<file path="src/rtl/vblank_cmd_scheduler.sv">
// vblank_cmd_scheduler
//   Assembles byte-serial register-write commands into {addr,data} entries,
//   queues them in a small FIFO, and applies them to the render register file
//   only while vertical blanking is active, so updates never tear mid-frame.
//
// Ports:
//   clk, rst_n   - system clock, synchronous active-low reset
//   cmd_byte     - header/data byte from pins, valid when cmd_strobe=1
//   cmd_strobe   - one-cycle byte-valid pulse (already in clk domain)
//   vblank       - 1 while the VGA timing generator is in vertical blanking
//   reg_we       - one-cycle write enable per applied entry (registered)
//   reg_addr     - render register address (holds last written value)
//   reg_data     - render register data (holds last written value)
//   fifo_count   - queued entries
//   fifo_full    - fifo_count == FIFO_DEPTH
//   pending      - fifo_count != 0
//   overflow     - sticky: a completed WRITE was dropped; cleared by CLEAR
//
// Header byte: [7:6] opcode (00 NOP, 01 WRITE, 10 CLEAR, 11 NOP),
//              [ADDR_W-1:0] address for WRITE.
module vblank_cmd_scheduler #(
  parameter int unsigned FIFO_DEPTH = 4,
  parameter int unsigned ADDR_W     = 3,
  parameter int unsigned DATA_W     = 8
) (
  input  logic                                clk,
  input  logic                                rst_n,
  input  logic [DATA_W-1:0]                   cmd_byte,
  input  logic                                cmd_strobe,
  input  logic                                vblank,
  output logic                                reg_we,
  output logic [ADDR_W-1:0]                   reg_addr,
  output logic [DATA_W-1:0]                   reg_data,
  output logic [$clog2(FIFO_DEPTH+1)-1:0]     fifo_count,
  output logic                                fifo_full,
  output logic                                pending,
  output logic                                overflow
);

  localparam int unsigned CW = $clog2(FIFO_DEPTH + 1);
  localparam int unsigned PW = $clog2(FIFO_DEPTH);
  localparam int unsigned EW = ADDR_W + DATA_W;

  typedef enum logic {
    HDR,
    DATA
  } state_e;

  state_e            state_q, state_d;
  logic [ADDR_W-1:0] addr_q, addr_d;

  logic [EW-1:0]     mem_q [FIFO_DEPTH];
  logic [PW-1:0]     wr_ptr_q, wr_ptr_d;
  logic [PW-1:0]     rd_ptr_q, rd_ptr_d;
  logic [CW-1:0]     count_q, count_d;
  logic              full_q, pending_q;
  logic              ovf_q, ovf_d;

  logic              reg_we_q;
  logic [ADDR_W-1:0] reg_addr_q;
  logic [DATA_W-1:0] reg_data_q;

  logic              flush;
  logic              push_try;
  logic              push;
  logic              pop;

  // Assembler next state and FIFO control.
  always_comb begin
    state_d  = state_q;
    addr_d   = addr_q;
    flush    = 1'b0;
    push_try = 1'b0;

    if (cmd_strobe) begin
      unique case (state_q)
        HDR: begin
          unique case (cmd_byte[7:6])
            2'b01: begin
              addr_d  = cmd_byte[ADDR_W-1:0];
              state_d = DATA;
            end
            2'b10:   flush = 1'b1;
            default: ;
          endcase
        end
        DATA: begin
          push_try = 1'b1;
          state_d  = HDR;
        end
        default: state_d = HDR;
      endcase
    end

    pop  = vblank && (count_q != '0) && !flush;
    // A pop in the same cycle frees the slot the push is about to take.
    push = push_try && ((count_q < CW'(FIFO_DEPTH)) || pop);

    if (flush) begin
      count_d  = '0;
      wr_ptr_d = '0;
      rd_ptr_d = '0;
      ovf_d    = 1'b0;
    end else begin
      count_d  = count_q + CW'(push) - CW'(pop);
      wr_ptr_d = push ? wr_ptr_q + 1'b1 : wr_ptr_q;
      rd_ptr_d = pop  ? rd_ptr_q + 1'b1 : rd_ptr_q;
      ovf_d    = ovf_q | (push_try & ~push);
    end
  end

  always_ff @(posedge clk) begin
    if (!rst_n) begin
      state_q <= HDR;
      addr_q  <= '0;
    end else begin
      state_q <= state_d;
      addr_q  <= addr_d;
    end
  end

  // Storage needs no reset: pointers and count define validity.
  always_ff @(posedge clk) begin
    if (rst_n && push) begin
      mem_q[wr_ptr_q] <= {addr_q, cmd_byte};
    end
  end

  always_ff @(posedge clk) begin
    if (!rst_n) begin
      wr_ptr_q   <= '0;
      rd_ptr_q   <= '0;
      count_q    <= '0;
      full_q     <= 1'b0;
      pending_q  <= 1'b0;
      ovf_q      <= 1'b0;
      reg_we_q   <= 1'b0;
      reg_addr_q <= '0;
      reg_data_q <= '0;
    end else begin
      wr_ptr_q  <= wr_ptr_d;
      rd_ptr_q  <= rd_ptr_d;
      count_q   <= count_d;
      full_q    <= (count_d == CW'(FIFO_DEPTH));
      pending_q <= (count_d != '0);
      ovf_q     <= ovf_d;
      reg_we_q  <= pop;
      if (pop) begin
        {reg_addr_q, reg_data_q} <= mem_q[rd_ptr_q];
      end
    end
  end

  assign reg_we     = reg_we_q;
  assign reg_addr   = reg_addr_q;
  assign reg_data   = reg_data_q;
  assign fifo_count = count_q;
  assign fifo_full  = full_q;
  assign pending    = pending_q;
  assign overflow   = ovf_q;

endmodule

</file>
<file path="config.mk">
export PLATFORM = ihp-sg13g2
export DESIGN_NAME = vblank_cmd_scheduler
export DESIGN_NICKNAME = d
export VERILOG_FILES = /design/src/rtl/vblank_cmd_scheduler.sv
export SDC_FILE = /design/constraint.sdc
export NUM_CORES = 1
export LEC_CHECK = 0
export BUFFER_PORTS_ARGS = -buffer_cell sg13g2_buf_2
export CORE_ASPECT_RATIO = 2
export CORE_MARGIN = 30
export CORE_UTILIZATION = 60
export CTS_BUF_LIST = sg13g2_buf_2 sg13g2_buf_4 sg13g2_buf_8
export DETAILED_ROUTE_END_ITERATION = 7
export GPL_TIMING_DRIVEN = 0
export PLACE_DENSITY = 0.95
export SYNTH_ARGS = -nofsm -noshare
export SYNTH_HDL_FRONTEND = slang
export SYNTH_SLANG_ARGS = --single-unit
</file>
<file path="constraint.sdc">
create_clock -name clk -period 1.9 [get_ports clk]
set_clock_uncertainty 0.15 [all_clocks]
set_input_delay 0.095 -clock clk [delete_from_list [all_inputs] [get_ports clk]]
set_output_delay 0.095 -clock clk [all_outputs]
set_load 0.02 [all_outputs]
</file>
Word level (Yosys, flattened, before mapping)
Memories as Yosys holds them, arrays and structs flattened. A register that Yosys moved wholly into a read port is not among the register bits.
Cells that the tools add are included.
Cells by class
  $add $sub $neg: 4
  magnitude comparators: 1
  equal/unequal tests: 3
  mux-type cells: 10
  bitwise operators: 5
  reduce and logical (&&, ||, !) cells: 11
Operators with widths (count)
  $mux 1: 8
  $reduce_bool 3->1: 2
  $add 2x1->2 const B: 2
  $logic_and 1x1->1: 4
  $add 3x1->3: 1
  $eq 3x3->1 const B: 1
  $lt 3x3->1 const B: 1
  $mux 3: 1
  $not 1->1: 3
  $reduce_and 3->1: 1
  $sub 3x1->3: 1
  $eq 2x1->1 const B: 1
  $eq 2x2->1 const B: 1
  $logic_not 1->1: 2
  $pmux 1 s2: 1
  $reduce_or 2->1: 1
  $and 1x1->1: 1
  $logic_or 1x1->1: 1
  $or 1x1->1: 1
Storage, ports and cells
  bits in registers: 15
  memory bits (writable): 44
  input bits: 12
  output and inout bits: 18
  memories kept: 1
Memories
  mem_q: words 4, bits a word 11, rd ports 1, clocked after memory_dff 1, write ports 1, RTL line 52  | logic [EW-1:0] mem_q [FIFO_DEPTH];

Logic depth before layout (Yosys ltp)
Gate-level depths: netlist of the first run.
  word-level depth: 12
  gate-level depth with buffers: 7
  depth with buffers taken out: 5

Least setup slack after synthesis of the first run
No wires, ideal clock.
  kind: register -> register
  start: register state_q
  end: memory mem_q[0][10] (netlist name)
  arrival time: 989 ps
  data required time: 1628 ps
  setup slack: 639 ps
  stages on the path, launching flop included: 7
  path buffers: 1
  period minus slack after synthesis: 1261 ps
  cells stage by stage: dfrbpq_1 -> nand2_2 -> a21oi_2 -> nand2_1 -> nor3_1 -> buf_4 -> mux2_1
On the way
  cells in the longest elaborated chain, start to end: 9
  elaborated cells on any way between the ends: 11
Ends and longest elaborated chain
  from (decl): RTL line 49  | state_e state_q, state_d;
  from (signal assigned): RTL line 117  | state_q <= state_d;
  $mux 1: RTL line 76  | unique case (state_q)
  $mux 1: RTL line 75  | if (cmd_strobe) begin
  $logic_not 1->1: RTL line 95  | pop = vblank && (count_q != '0) && !flush;
  $logic_and 1x1->1: RTL line 95
  $logic_or 1x1->1: RTL line 97  | push = push_try && ((count_q < CW'(FIFO_DEPTH)) || pop);
  $logic_and 1x1->1 (*): RTL line 97
  $logic_and 1x1->1 (*): RTL line 124  | if (rst_n && push) begin
  $mux 1 (*): RTL line 124
  $mux 1 (implied by the code) (*): RTL line 125  | mem_q[wr_ptr_q] <= {addr_q, cmd_byte};
  to (decl): RTL line 52
Mark *: on every way between the ends. The rest lies on a longest branch, timed or not.

Worst setup path after layout of the first run
  start: register state_q
  end: memory mem_q[2][7] (netlist name)
The elaborated chain is that of the path after synthesis.

==> flow_summary.ini, run 1 <==
[outcome]
status = finished with violations
violations = fanout limit

[finish]
multi_input_area_sq_um = 2180
layout-drive-gt1-share_pct = 14.4
syn2layout_area_growth_pct = 25.2
seq_area_sq_um = 3430
stdcell_area_sq_um = 7230
n_fill_cell = 357
final_nets = 400
n_antenna_cell = 0

[sta]
drv_fanout = 1
final_hold_viol_count = 0
setup_viol = 0
relSlewSlack_pct = 78.1
slew_viol_final = 0
hold_slack_ps = 141
worst_slew_pin_slew_ps = 548
max_freq_mhz = 571
min_period_over_period_pct = 92.2
period_needed_ps = 1750
fin_setup_tns_ps = 0
rsz0062_at_grt = no

[route]
drt-initial-drc-count = 166
dr_wl_metal3_mm = 4.22
wl_metal4_microns = 876
vias_per_cell = 6.07
routedLengthmetal2_mm = 6.48
wirelength_mm = 11.6
wl_per_cell_microns = 29.2
first_pass_iters = 4
final_antenna_net_count = 0
drc = 0
via_count = 2402

[logic_synthesis]
yosysUniqueCellTypes = 28
yosysSeqAreaShare_pct = 59.3
netlist_area_sq_um = 5780
avgSynthCellArea_sq_um = 23.0
synth-seq-cells = 70
yosysWarningCount = 1
syn_inst = 251

[setup_path]
cp_max_fo = 8
cp-end-kind = flip-flop
r2r_end = mem_q[2][7]
critPathSlowestCell = dfrbpq_1
r2r_slack_ps = 150
cp.arrival_ps = 1810
regToRegStartpoint = state_q
path_class = reg2reg
cp_num_buf_inv = 2
worstPathRequired_ps = 1960
crit_family = buffers and inverters
cp_cell_sequence = nand2_2 > a21oi_2 > nand2_1 > nor3_1 > buf_4 > buf_1 > mux2_1
max_stage_delay_ps = 260
startpoint_type = flip-flop
reg2reg_depth = 7

[clocking]
cts.sinks = 70
cts_buffers = 17
clk_latency_ps = 330
cts_tree = done
clk_pin_slew_ps = 30
htreeDepth = 4
cts_root_buf = buf_4
cts_buffer_depth = 2

[placement]
portBuffers = 29
gp_congestion = 0.506
hpwl_mm = 8.12
placed_area_sq_um = 6610

[global_routing]
grt_pass1_wl_mm = 17.2
grt_pass1_vias = 2363
grt_max_degree = 17
groute.usage.overall_pct = 6.53
antenna_found_initial = 0
grt_overflow = 0

[pwr]
p_leak_nw = 187
p_per_area_nw_per_um2 = 456
peakVddDrop_uv = 3040

[min_path]
hold_class = reg2reg
hold_path_depth = 2
min_to = mem_q[1][6]
hold_path_startpoint = mem_q[1][6]

[floorplanning]
std_cell_rows = 36
die_y_microns = 199
initial_core_util_pct = 61.4
die_w_microns = 129
io_pins = 30
coreArea_sq_um = 9410
floorplan.die_area_sq_um = 25700
tap_cells = 0

[job]
maxCapViolCount = 0
==> power by group <==
group          total [mW]  internal [mW]  switching [mW]
Clock                1.06          0.649           0.410
Sequential           2.08           2.06          0.0215
Combinational       0.156         0.0847          0.0710
Total                3.30           2.80           0.502
==> synth_stat cells <==
cell / number / area share [%]
dfrbpq_1: 70 / 59
mux2_1: 43 / 14
nand2_1: 22 / 2.8
a21oi_1: 17 / 2.7
nand2b_1: 13 / 2.0
mux4_1: 11 / 7.3
nor2_1: 11 / 1.4
inv_1: 9 / 0.85
o21ai_1: 7 / 1.1
nand4_1: 6 / 1.1
buf_2: 5 / 0.78
nand3_1: 5 / 0.78
buf_4: 4 / 1.0
and2_1: 3 / 0.47
nand3b_1: 3 / 0.66
nor3_1: 3 / 0.47
nor4_1: 3 / 0.57
a21o_1: 2 / 0.44
buf_1: 2 / 0.25
nor2b_1: 2 / 0.31
xnor2_1: 2 / 0.50
xor2_1: 2 / 0.50
a21oi_2: 1 / 0.25
a22oi_1: 1 / 0.19
and3_1: 1 / 0.22
nand2_2: 1 / 0.19
or4_1: 1 / 0.25
tiehi: 1 / 0.13
==> cell usage in the layout, fill, tap and decap left out, types with 2 or more instances in the layout <==
cell type / n
nand3_1: 5
a21o_1: 2
xnor2_1: 2
mux2_1: 43
nor2b_1: 2
tiehi: 70
dlygate4sd3_1: 11
dfrbpq_1: 70
nor2_1: 11
nand3b_1: 3
a21oi_1: 17
xor2_1: 2
buf_1: 11
nand2_1: 22
mux4_1: 11
nor3_1: 3
nand4_1: 6
nand2b_1: 13
and2_1: 3
nor4_1: 3
buf_4: 5
buf_2: 34
buf_8: 16
o21ai_1: 7
inv_1: 19
==> kinds of logic (layout without fill, tap and decap cells) <==
| family | after synthesis | count (layout) | synth area share [%] |
|---|---|---|---|
| buf+inv | 20 | 96 | 2.89 |
| other cells | 1 | 70 | 0.126 |
| xor+xnor | 4 | 4 | 1.00 |
| compound gates | 28 | 28 | 4.65 |
| flops | 70 | 70 | 59.3 |
| simple gates | 74 | 74 | 11.2 |
| mux | 54 | 54 | 20.8 |
==> layout make-up <==
cell class / instances / area share, %
buffer: 11 / 1.63
clock buffer: 17 / 5.42
clock inverter: 10 / 0.752
inverter: 9 / 0.677
multi-input combinational: 160 / 30.1
sequential: 70 / 47.4
tie: 70 / 7.02
timing repair buffer: 49 / 7.02
==> flip-flops by register name, indices dropped and copies added, names as in the netlist <==
register    count
mem_q          44
reg_we          1
reg_data        8
rd_ptr_q        2
overflow        1
fifo_count      3
state_q         1
reg_addr        3
wr_ptr_q        2
addr_q          3
pending         1
fifo_full       1
==> per-layer routing <==
metal / global-route usage (%) / vias up / share of wire, %
Metal5: 0 / - / 0.035
Metal3: 8.39 / 110 / 36
Metal1: - / 1173 / -
Metal4: 0.667 / 2 / 7.6
Metal2: 18.2 / 1117 / 56
==> worst max path at each step <==
stage / slack (ps) / depth (start not counted) / start / end
after floorplan: 640 / 6 / state_q / mem_q[0][10]
after global placement: 470 / 6 / state_q / mem_q[2][6]
after detailed placement: 180 / 7 / state_q / mem_q[0][4]
after CTS: 150 / 7 / state_q / mem_q[2][7]
after global routing: 4 / 7 / state_q / mem_q[2][7]
final: 150 / 7 / state_q / mem_q[2][7]
==> metrics by stage <==
stage / std cells / setup WS, ps / utilization, % / total power, mW
after detailed placement: 358 / 180 / 70.3 / 2.24
after floorplan: 320 / 639 / - / 2.19
after CTS: 396 / 152 / 76.9 / 3.30
final: 396 / 149 / 76.9 / 3.30
after global placement: 349 / 465 / 69.6 / 2.23
after global routing: 396 / 4.17 / 76.9 / 3.39
==> worst register-to-register path, stage by stage, from the launching register on <==
cell and delay (ps):
dfrbpq_1 260, nand2_2 140, a21oi_2 150, nand2_1 100
nor3_1 160, buf_4 170, buf_1 260, mux2_1 240
==> what timing repair did <==
action                                 4_1_cts  5_1_grt
endpoints found under the hold margin       49        0
setup buffers                                0        0
hold buffers                                11        0
gates resized for setup                      0        0
(Power assumes the default switching activity.)
==> run 2, diff against run 1 <==
==> constraint.sdc (replaced) <==
create_clock -name clk -period 1.9 [get_ports clk]
set_clock_uncertainty 0.15 [all_clocks]
set_input_delay 0 -clock clk [delete_from_list [all_inputs] [get_ports clk]]
set_output_delay 0 -clock clk [all_outputs]
set_load 0.02 [all_outputs]
==> run 2 against run 1 <==
  * The flow still finishes with violations (fanout limit)
  * Count of clock-buffer cells in the layout unchanged
  * Sequential share of layout area down 0.32 points
  * Via count increased by 1.5%
  * Cell area increased by 0.68%
  * Sequential power about the same
  * Core utilization is 0.52 points higher
  * Flip-flop and latch count unchanged
  * Largest power group unchanged
==> flow_summary.ini, run 2 (synthesized netlist as in run 1, its figures left out) <==
[finish]
stdcell_count = 399
n_antenna_cell = 0
n_fill_cell = 343
multi_input_area_sq_um = 2180
seq_area_sq_um = 3430
final_nets = 403
final_cell_mix = 70 x dfrbpq_1, 70 x tiehi, 43 x mux2_1, 34 x buf_2, 22 x nand2_1
layout-drive-gt1-share_pct = 14.3
syn2layout_area_growth_pct = 26.0
top_register = mem_q
largest_reg_flops = 44

[sta]
period_needed_ps = 1770
final.setup.worst_slack_ps = 130
max_freq_mhz = 565
relSlewSlack_pct = 74.4
hold_slack_ps = 100
slew_viol_final = 0
final_hold_viol_count = 0
drv_fanout = 1
setup_viol = 0
min_period_over_period_pct = 93.2
worst_slew_pin_slew_ps = 641
fin_setup_tns_ps = 0
rsz0062_at_grt = no

[pwr]
p_leak_nw = 187
peakVddDrop_uv = 3980
swShare_pct = 15.2
combinationalPowerShare_pct = 4.8
internal_power_mw = 2.80
p_clk_share_pct = 32.0
p_per_area_nw_per_um2 = 453
switching_power_mw = 0.501
seqPwrFrac_pct = 63.2

[clocking]
cts_tree = done
htreeDepth = 4
cts_root_buf = buf_4
clk_latency_ps = 330
clk_pin_slew_ps = 30
cts_setup_buffers = 0
cts.sinks = 70
cts_buffers = 17
cts_buffer_depth = 2

[route]
routedLengthmetal2_mm = 6.61
final_antenna_net_count = 0
wl_per_cell_microns = 29.4
drc = 0
wirelength_mm = 11.7
first_pass_iters = 4
vias_per_cell = 6.11
drt-initial-drc-count = 195
wl_metal4_microns = 862
highest_layer = Metal5
dr_wl_metal3_mm = 4.23
via_count = 2439

[global_routing]
grt_pass1_wl_mm = 17.3
groute.usage.overall_pct = 6.55
grt_pass1_vias = 2340
grt_max_degree = 17
grt_overflow = 0
antenna_found_initial = 0

[floorplanning]
coreArea_sq_um = 9410
io_pins = 30
initial_core_util_pct = 61.4
tap_cells = 0
floorplan.die_area_sq_um = 25700
die_w_microns = 129
die_y_microns = 199
std_cell_rows = 36

[setup_path]
crit_family = buffers and inverters
path_class = reg2reg
cp_num_buf_inv = 2
r2r_slack_ps = 130
startpoint_type = flip-flop
cp-end-kind = flip-flop
cp_cell_sequence = nand2_2 > a21oi_2 > nand2_1 > nor3_1 > buf_4 > buf_1 > mux2_1
regToRegStartpoint = state_q
worstPathRequired_ps = 1960
cp_max_fo = 8
cp.arrival_ps = 1830
max_stage_delay_ps = 260
reg2reg_depth = 7
critPathSlowestCell = dfrbpq_1
r2r_end = mem_q[0][9]

[placement]
place_inst = 358
hpwl_mm = 8.12
gp_congestion = 0.506
dp_slack_ps = 180
portBuffers = 29

[job]
maxCapViolCount = 0

[min_path]
hold_path_depth = 3
hold_class = in2reg
min_to = mem_q[2][3]
hold_path_startpoint = cmd_byte[3]

[outcome]
violations = fanout limit
status = finished with violations
run 2: cell count changes in the layout (fill, tap and decap cells not counted), sizes merged:
cell,before,now
dlygate4sd3,11,14
run 2: how the worst max path moves through the flow:
stage,start,endpoint,cells past startpoint
after floorplan,state_q,mem_q[0][10],6
after global placement,state_q,mem_q[2][6],6
after detailed placement,state_q,mem_q[0][4],7
after CTS,state_q,mem_q[2][7],7
after global routing,state_q,mem_q[2][7],7
final,state_q,mem_q[0][9],7
run 2: stage by stage:
stage / total power, mW / area [sq um] / util, %
2_1_floorplan: 2.19 / 6280 / -
3_3_place_gp: 2.23 / 6540 / 69.6
3_5_place_dp: 2.24 / 6610 / 70.3
4_1_cts: 3.30 / 7280 / 77.4
5_1_grt: 3.39 / 7280 / 77.4
6_report: 3.30 / 7280 / 77.4
run 2: area by class of cell:
cell class	count	area share, %
Timing Repair Buffer	52	7.65
Sequential cell	70	47.1
Clock inverter	10	0.747
Clock buffer	17	5.38
Buffer	11	1.62
Tie cell	70	6.98
Inverter	9	0.673
Multi-Input combinational cell	160	29.9
run 2: worst register-to-register path, stage by stage (launching register included):
cell,delay (ps)
dfrbpq_1,260
nand2_2,140
a21oi_2,140
nand2_1,100
nor3_1,190
buf_4,180
buf_1,260
mux2_1,240
run 2: timing repair:
action,CTS,global route
hold buffers,14,0
resized for setup,0,0
hold endpoints to repair,54,0
run 2: routing by layer:
layer | vias to the layer above | global-route usage (%)
Metal3 | 124 | 8.41
Metal2 | 1135 | 18.5
Metal4 | 3 | 0.397
Metal5 | - | 0
Metal1 | 1177 | -
run 2: power groups by stage:
| stage | clock network, mW | logic, mW | registers [mW] |
|---|---|---|---|
| after CTS | 1.07 | 0.151 | 2.08 |
| after floorplan | 0 | 0.0983 | 2.10 |
| after global placement | 0 | 0.128 | 2.10 |
| after global routing | 1.13 | 0.168 | 2.09 |
| after detailed placement | 0 | 0.133 | 2.10 |
| final | 1.06 | 0.158 | 2.08 |
==> run 3, diff against run 2 <==
--- a/config.mk
+++ b/config.mk
@@ -5,7 +5,7 @@
 export SDC_FILE = /design/constraint.sdc
 export NUM_CORES = 1
 export LEC_CHECK = 0
-export BUFFER_PORTS_ARGS = -buffer_cell sg13g2_buf_2
+export BUFFER_PORTS_ARGS = -buffer_cell sg13g2_buf_4
 export CORE_ASPECT_RATIO = 2
 export CORE_MARGIN = 30
 export CORE_UTILIZATION = 60
==> run 3 against run 2 <==
  * The run still ends with fanout limit unresolved
  * Fmax increased by 1.8%
  * Sequential share of layout area is 1.2 points lower
  * Die area stayed put
  * Largest power group unchanged
==> flow_summary.ini, run 3 (synthesized netlist as in run 1, its figures left out) <==
[sta]
setup_viol = 0
min_period_over_period_pct = 91.5
period_needed_ps = 1740
slew_viol_final = 0
drv_fanout = 1
rsz0062_at_grt = no
max_freq_mhz = 575
hold_slack_ps = 102
relSlewSlack_pct = 76.8
worst_slew_pin_slew_ps = 582
final_hold_viol_count = 0
fin_setup_tns_ps = 0

[setup_path]
r2r_slack_ps = 160
startpoint_type = flip-flop
r2r_end = mem_q[0][1]
reg2reg_depth = 7
critPathSlowestCell = buf_1
cp_num_buf_inv = 2
cp_max_fo = 8
max_stage_delay_ps = 260
cp-end-kind = flip-flop
cp.arrival_ps = 1800
crit_family = buffers and inverters
path_class = reg2reg
worstPathRequired_ps = 1960
regToRegStartpoint = state_q
cp_cell_sequence = nand2_2 > a21oi_2 > nand2_1 > nor3_1 > buf_4 > buf_1 > mux2_1

[clocking]
cts_buffers = 17
cts_buffer_depth = 2
cts.sinks = 70
clk_pin_slew_ps = 30
cts_resized = 0
htreeDepth = 4
cts_root_buf = buf_4
clk_latency_ps = 330
cts_tree = done

[route]
wl_metal4_microns = 630
wl_per_cell_microns = 26.9
wirelength_mm = 10.8
drc = 0
first_pass_iters = 4
routedLengthmetal2_mm = 6.23
final_antenna_net_count = 0
dr_wl_metal3_mm = 3.93
highest_layer = Metal5
via_count = 2336
drt-initial-drc-count = 171
vias_per_cell = 5.83

[finish]
layout-drive-gt1-share_pct = 14.2
final_cell_mix = 70 x dfrbpq_1, 70 x tiehi, 43 x mux2_1, 34 x buf_4, 22 x nand2_1
top_register = mem_q
n_fill_cell = 328
final_nets = 405
syn2layout_area_growth_pct = 29.3
largest_reg_flops = 44
n_antenna_cell = 0
utilization_pct = 79.5

[global_routing]
grt_overflow = 0
groute.usage.overall_pct = 6.11
antenna_found_initial = 0
grt_max_degree = 17
grt_pass1_wl_mm = 16.3
grt_pass1_vias = 2289

[placement]
hpwl_mm = 8.06
gp_congestion = 0.508
portBuffers = 29

[pwr]
seqPwrFrac_pct = 63.2
p_clk_share_pct = 31.9
internal_power_mw = 2.80
p_leak_nw = 180
p_per_area_nw_per_um2 = 441
combinationalPowerShare_pct = 4.9
finalPower_mw = 3.29
peakVddDrop_uv = 4290
switching_power_mw = 0.490
swShare_pct = 14.9

[min_path]
hold_class = in2reg
hold_path_startpoint = cmd_byte[5]
hold_path_depth = 3
min_to = mem_q[3][5]

[job]
maxCapViolCount = 0

[floorplanning]
std_cell_rows = 36
die_y_microns = 199
io_pins = 30
tap_cells = 0
coreArea_sq_um = 9410
floorplan.die_area_sq_um = 25700
die_w_microns = 129
initial_core_util_pct = 61.4

[outcome]
status = finished with violations
violations = fanout limit
==> run 3: cell types whose count changed in the layout (fill, tap and decap cells not counted) <==
cell / before / now
dlygate4sd3_1: 14 / 16
buf_2: 34 / 5
buf_4: 5 / 34
==> run 3: cell type report <==
class / count / area [sq um] / share of cell area (%)
Buffer: 11 / 118 / 1.58
Multi-Input combinational cell: 160 / 2180 / 29.1
Clock buffer: 17 / 392 / 5.24
Clock inverter: 10 / 54.4 / 0.728
Timing Repair Buffer: 54 / 748 / 10.0
Sequential cell: 70 / 3430 / 45.9
Tie cell: 70 / 508 / 6.80
Inverter: 9 / 49.0 / 0.655
==> run 3: timing repair <==
action	4_1_cts	5_1_grt
setup endpoints to repair	0	0
setup buffers	0	0
endpoints found under the hold margin	54	0
hold buffers	16	0
==> run 3: metrics by stage <==
step	setup slack, ps	cells	area [sq um]
CTS	176	401	7470
global placement	460	349	6700
floorplan	639	320	6280
finish	161	401	7470
global route	50.5	401	7470
detailed placement	155	358	6770
==> run 3: tightest hold or removal path: stages <==
cell	delay (ps)
dlygate4sd3_1	360
buf_4	80
mux2_1	100
==> run 3: worst max-delay path by stage <==
stage | slack (ps) | startpoint | endpoint | cells after the start
after detailed placement | 160 | state_q | mem_q[0][4] | 7
final | 160 | state_q | mem_q[0][1] | 7
after global routing | 50 | state_q | mem_q[0][4] | 7
after global placement | 460 | state_q | mem_q[2][6] | 6
after CTS | 180 | state_q | mem_q[2][2] | 7
after floorplan | 640 | state_q | mem_q[0][10] | 6
==> run 3: power groups by stage <==
stage	sequential, mW	combinational (mW)	clock, mW
2_1_floorplan	2.10	0.0983	0
3_3_place_gp	2.10	0.134	0
3_5_place_dp	2.10	0.137	0
4_1_cts	2.08	0.155	1.06
5_1_grt	2.09	0.173	1.12
6_report	2.08	0.162	1.05
==> run 3: layer usage <==
metal | up-vias | global-route usage (%)
Metal1 | 1190 | -
Metal2 | 1051 | 17.6
Metal3 | 93 | 7.61
Metal4 | 2 | 0.343
Metal5 | - | 0
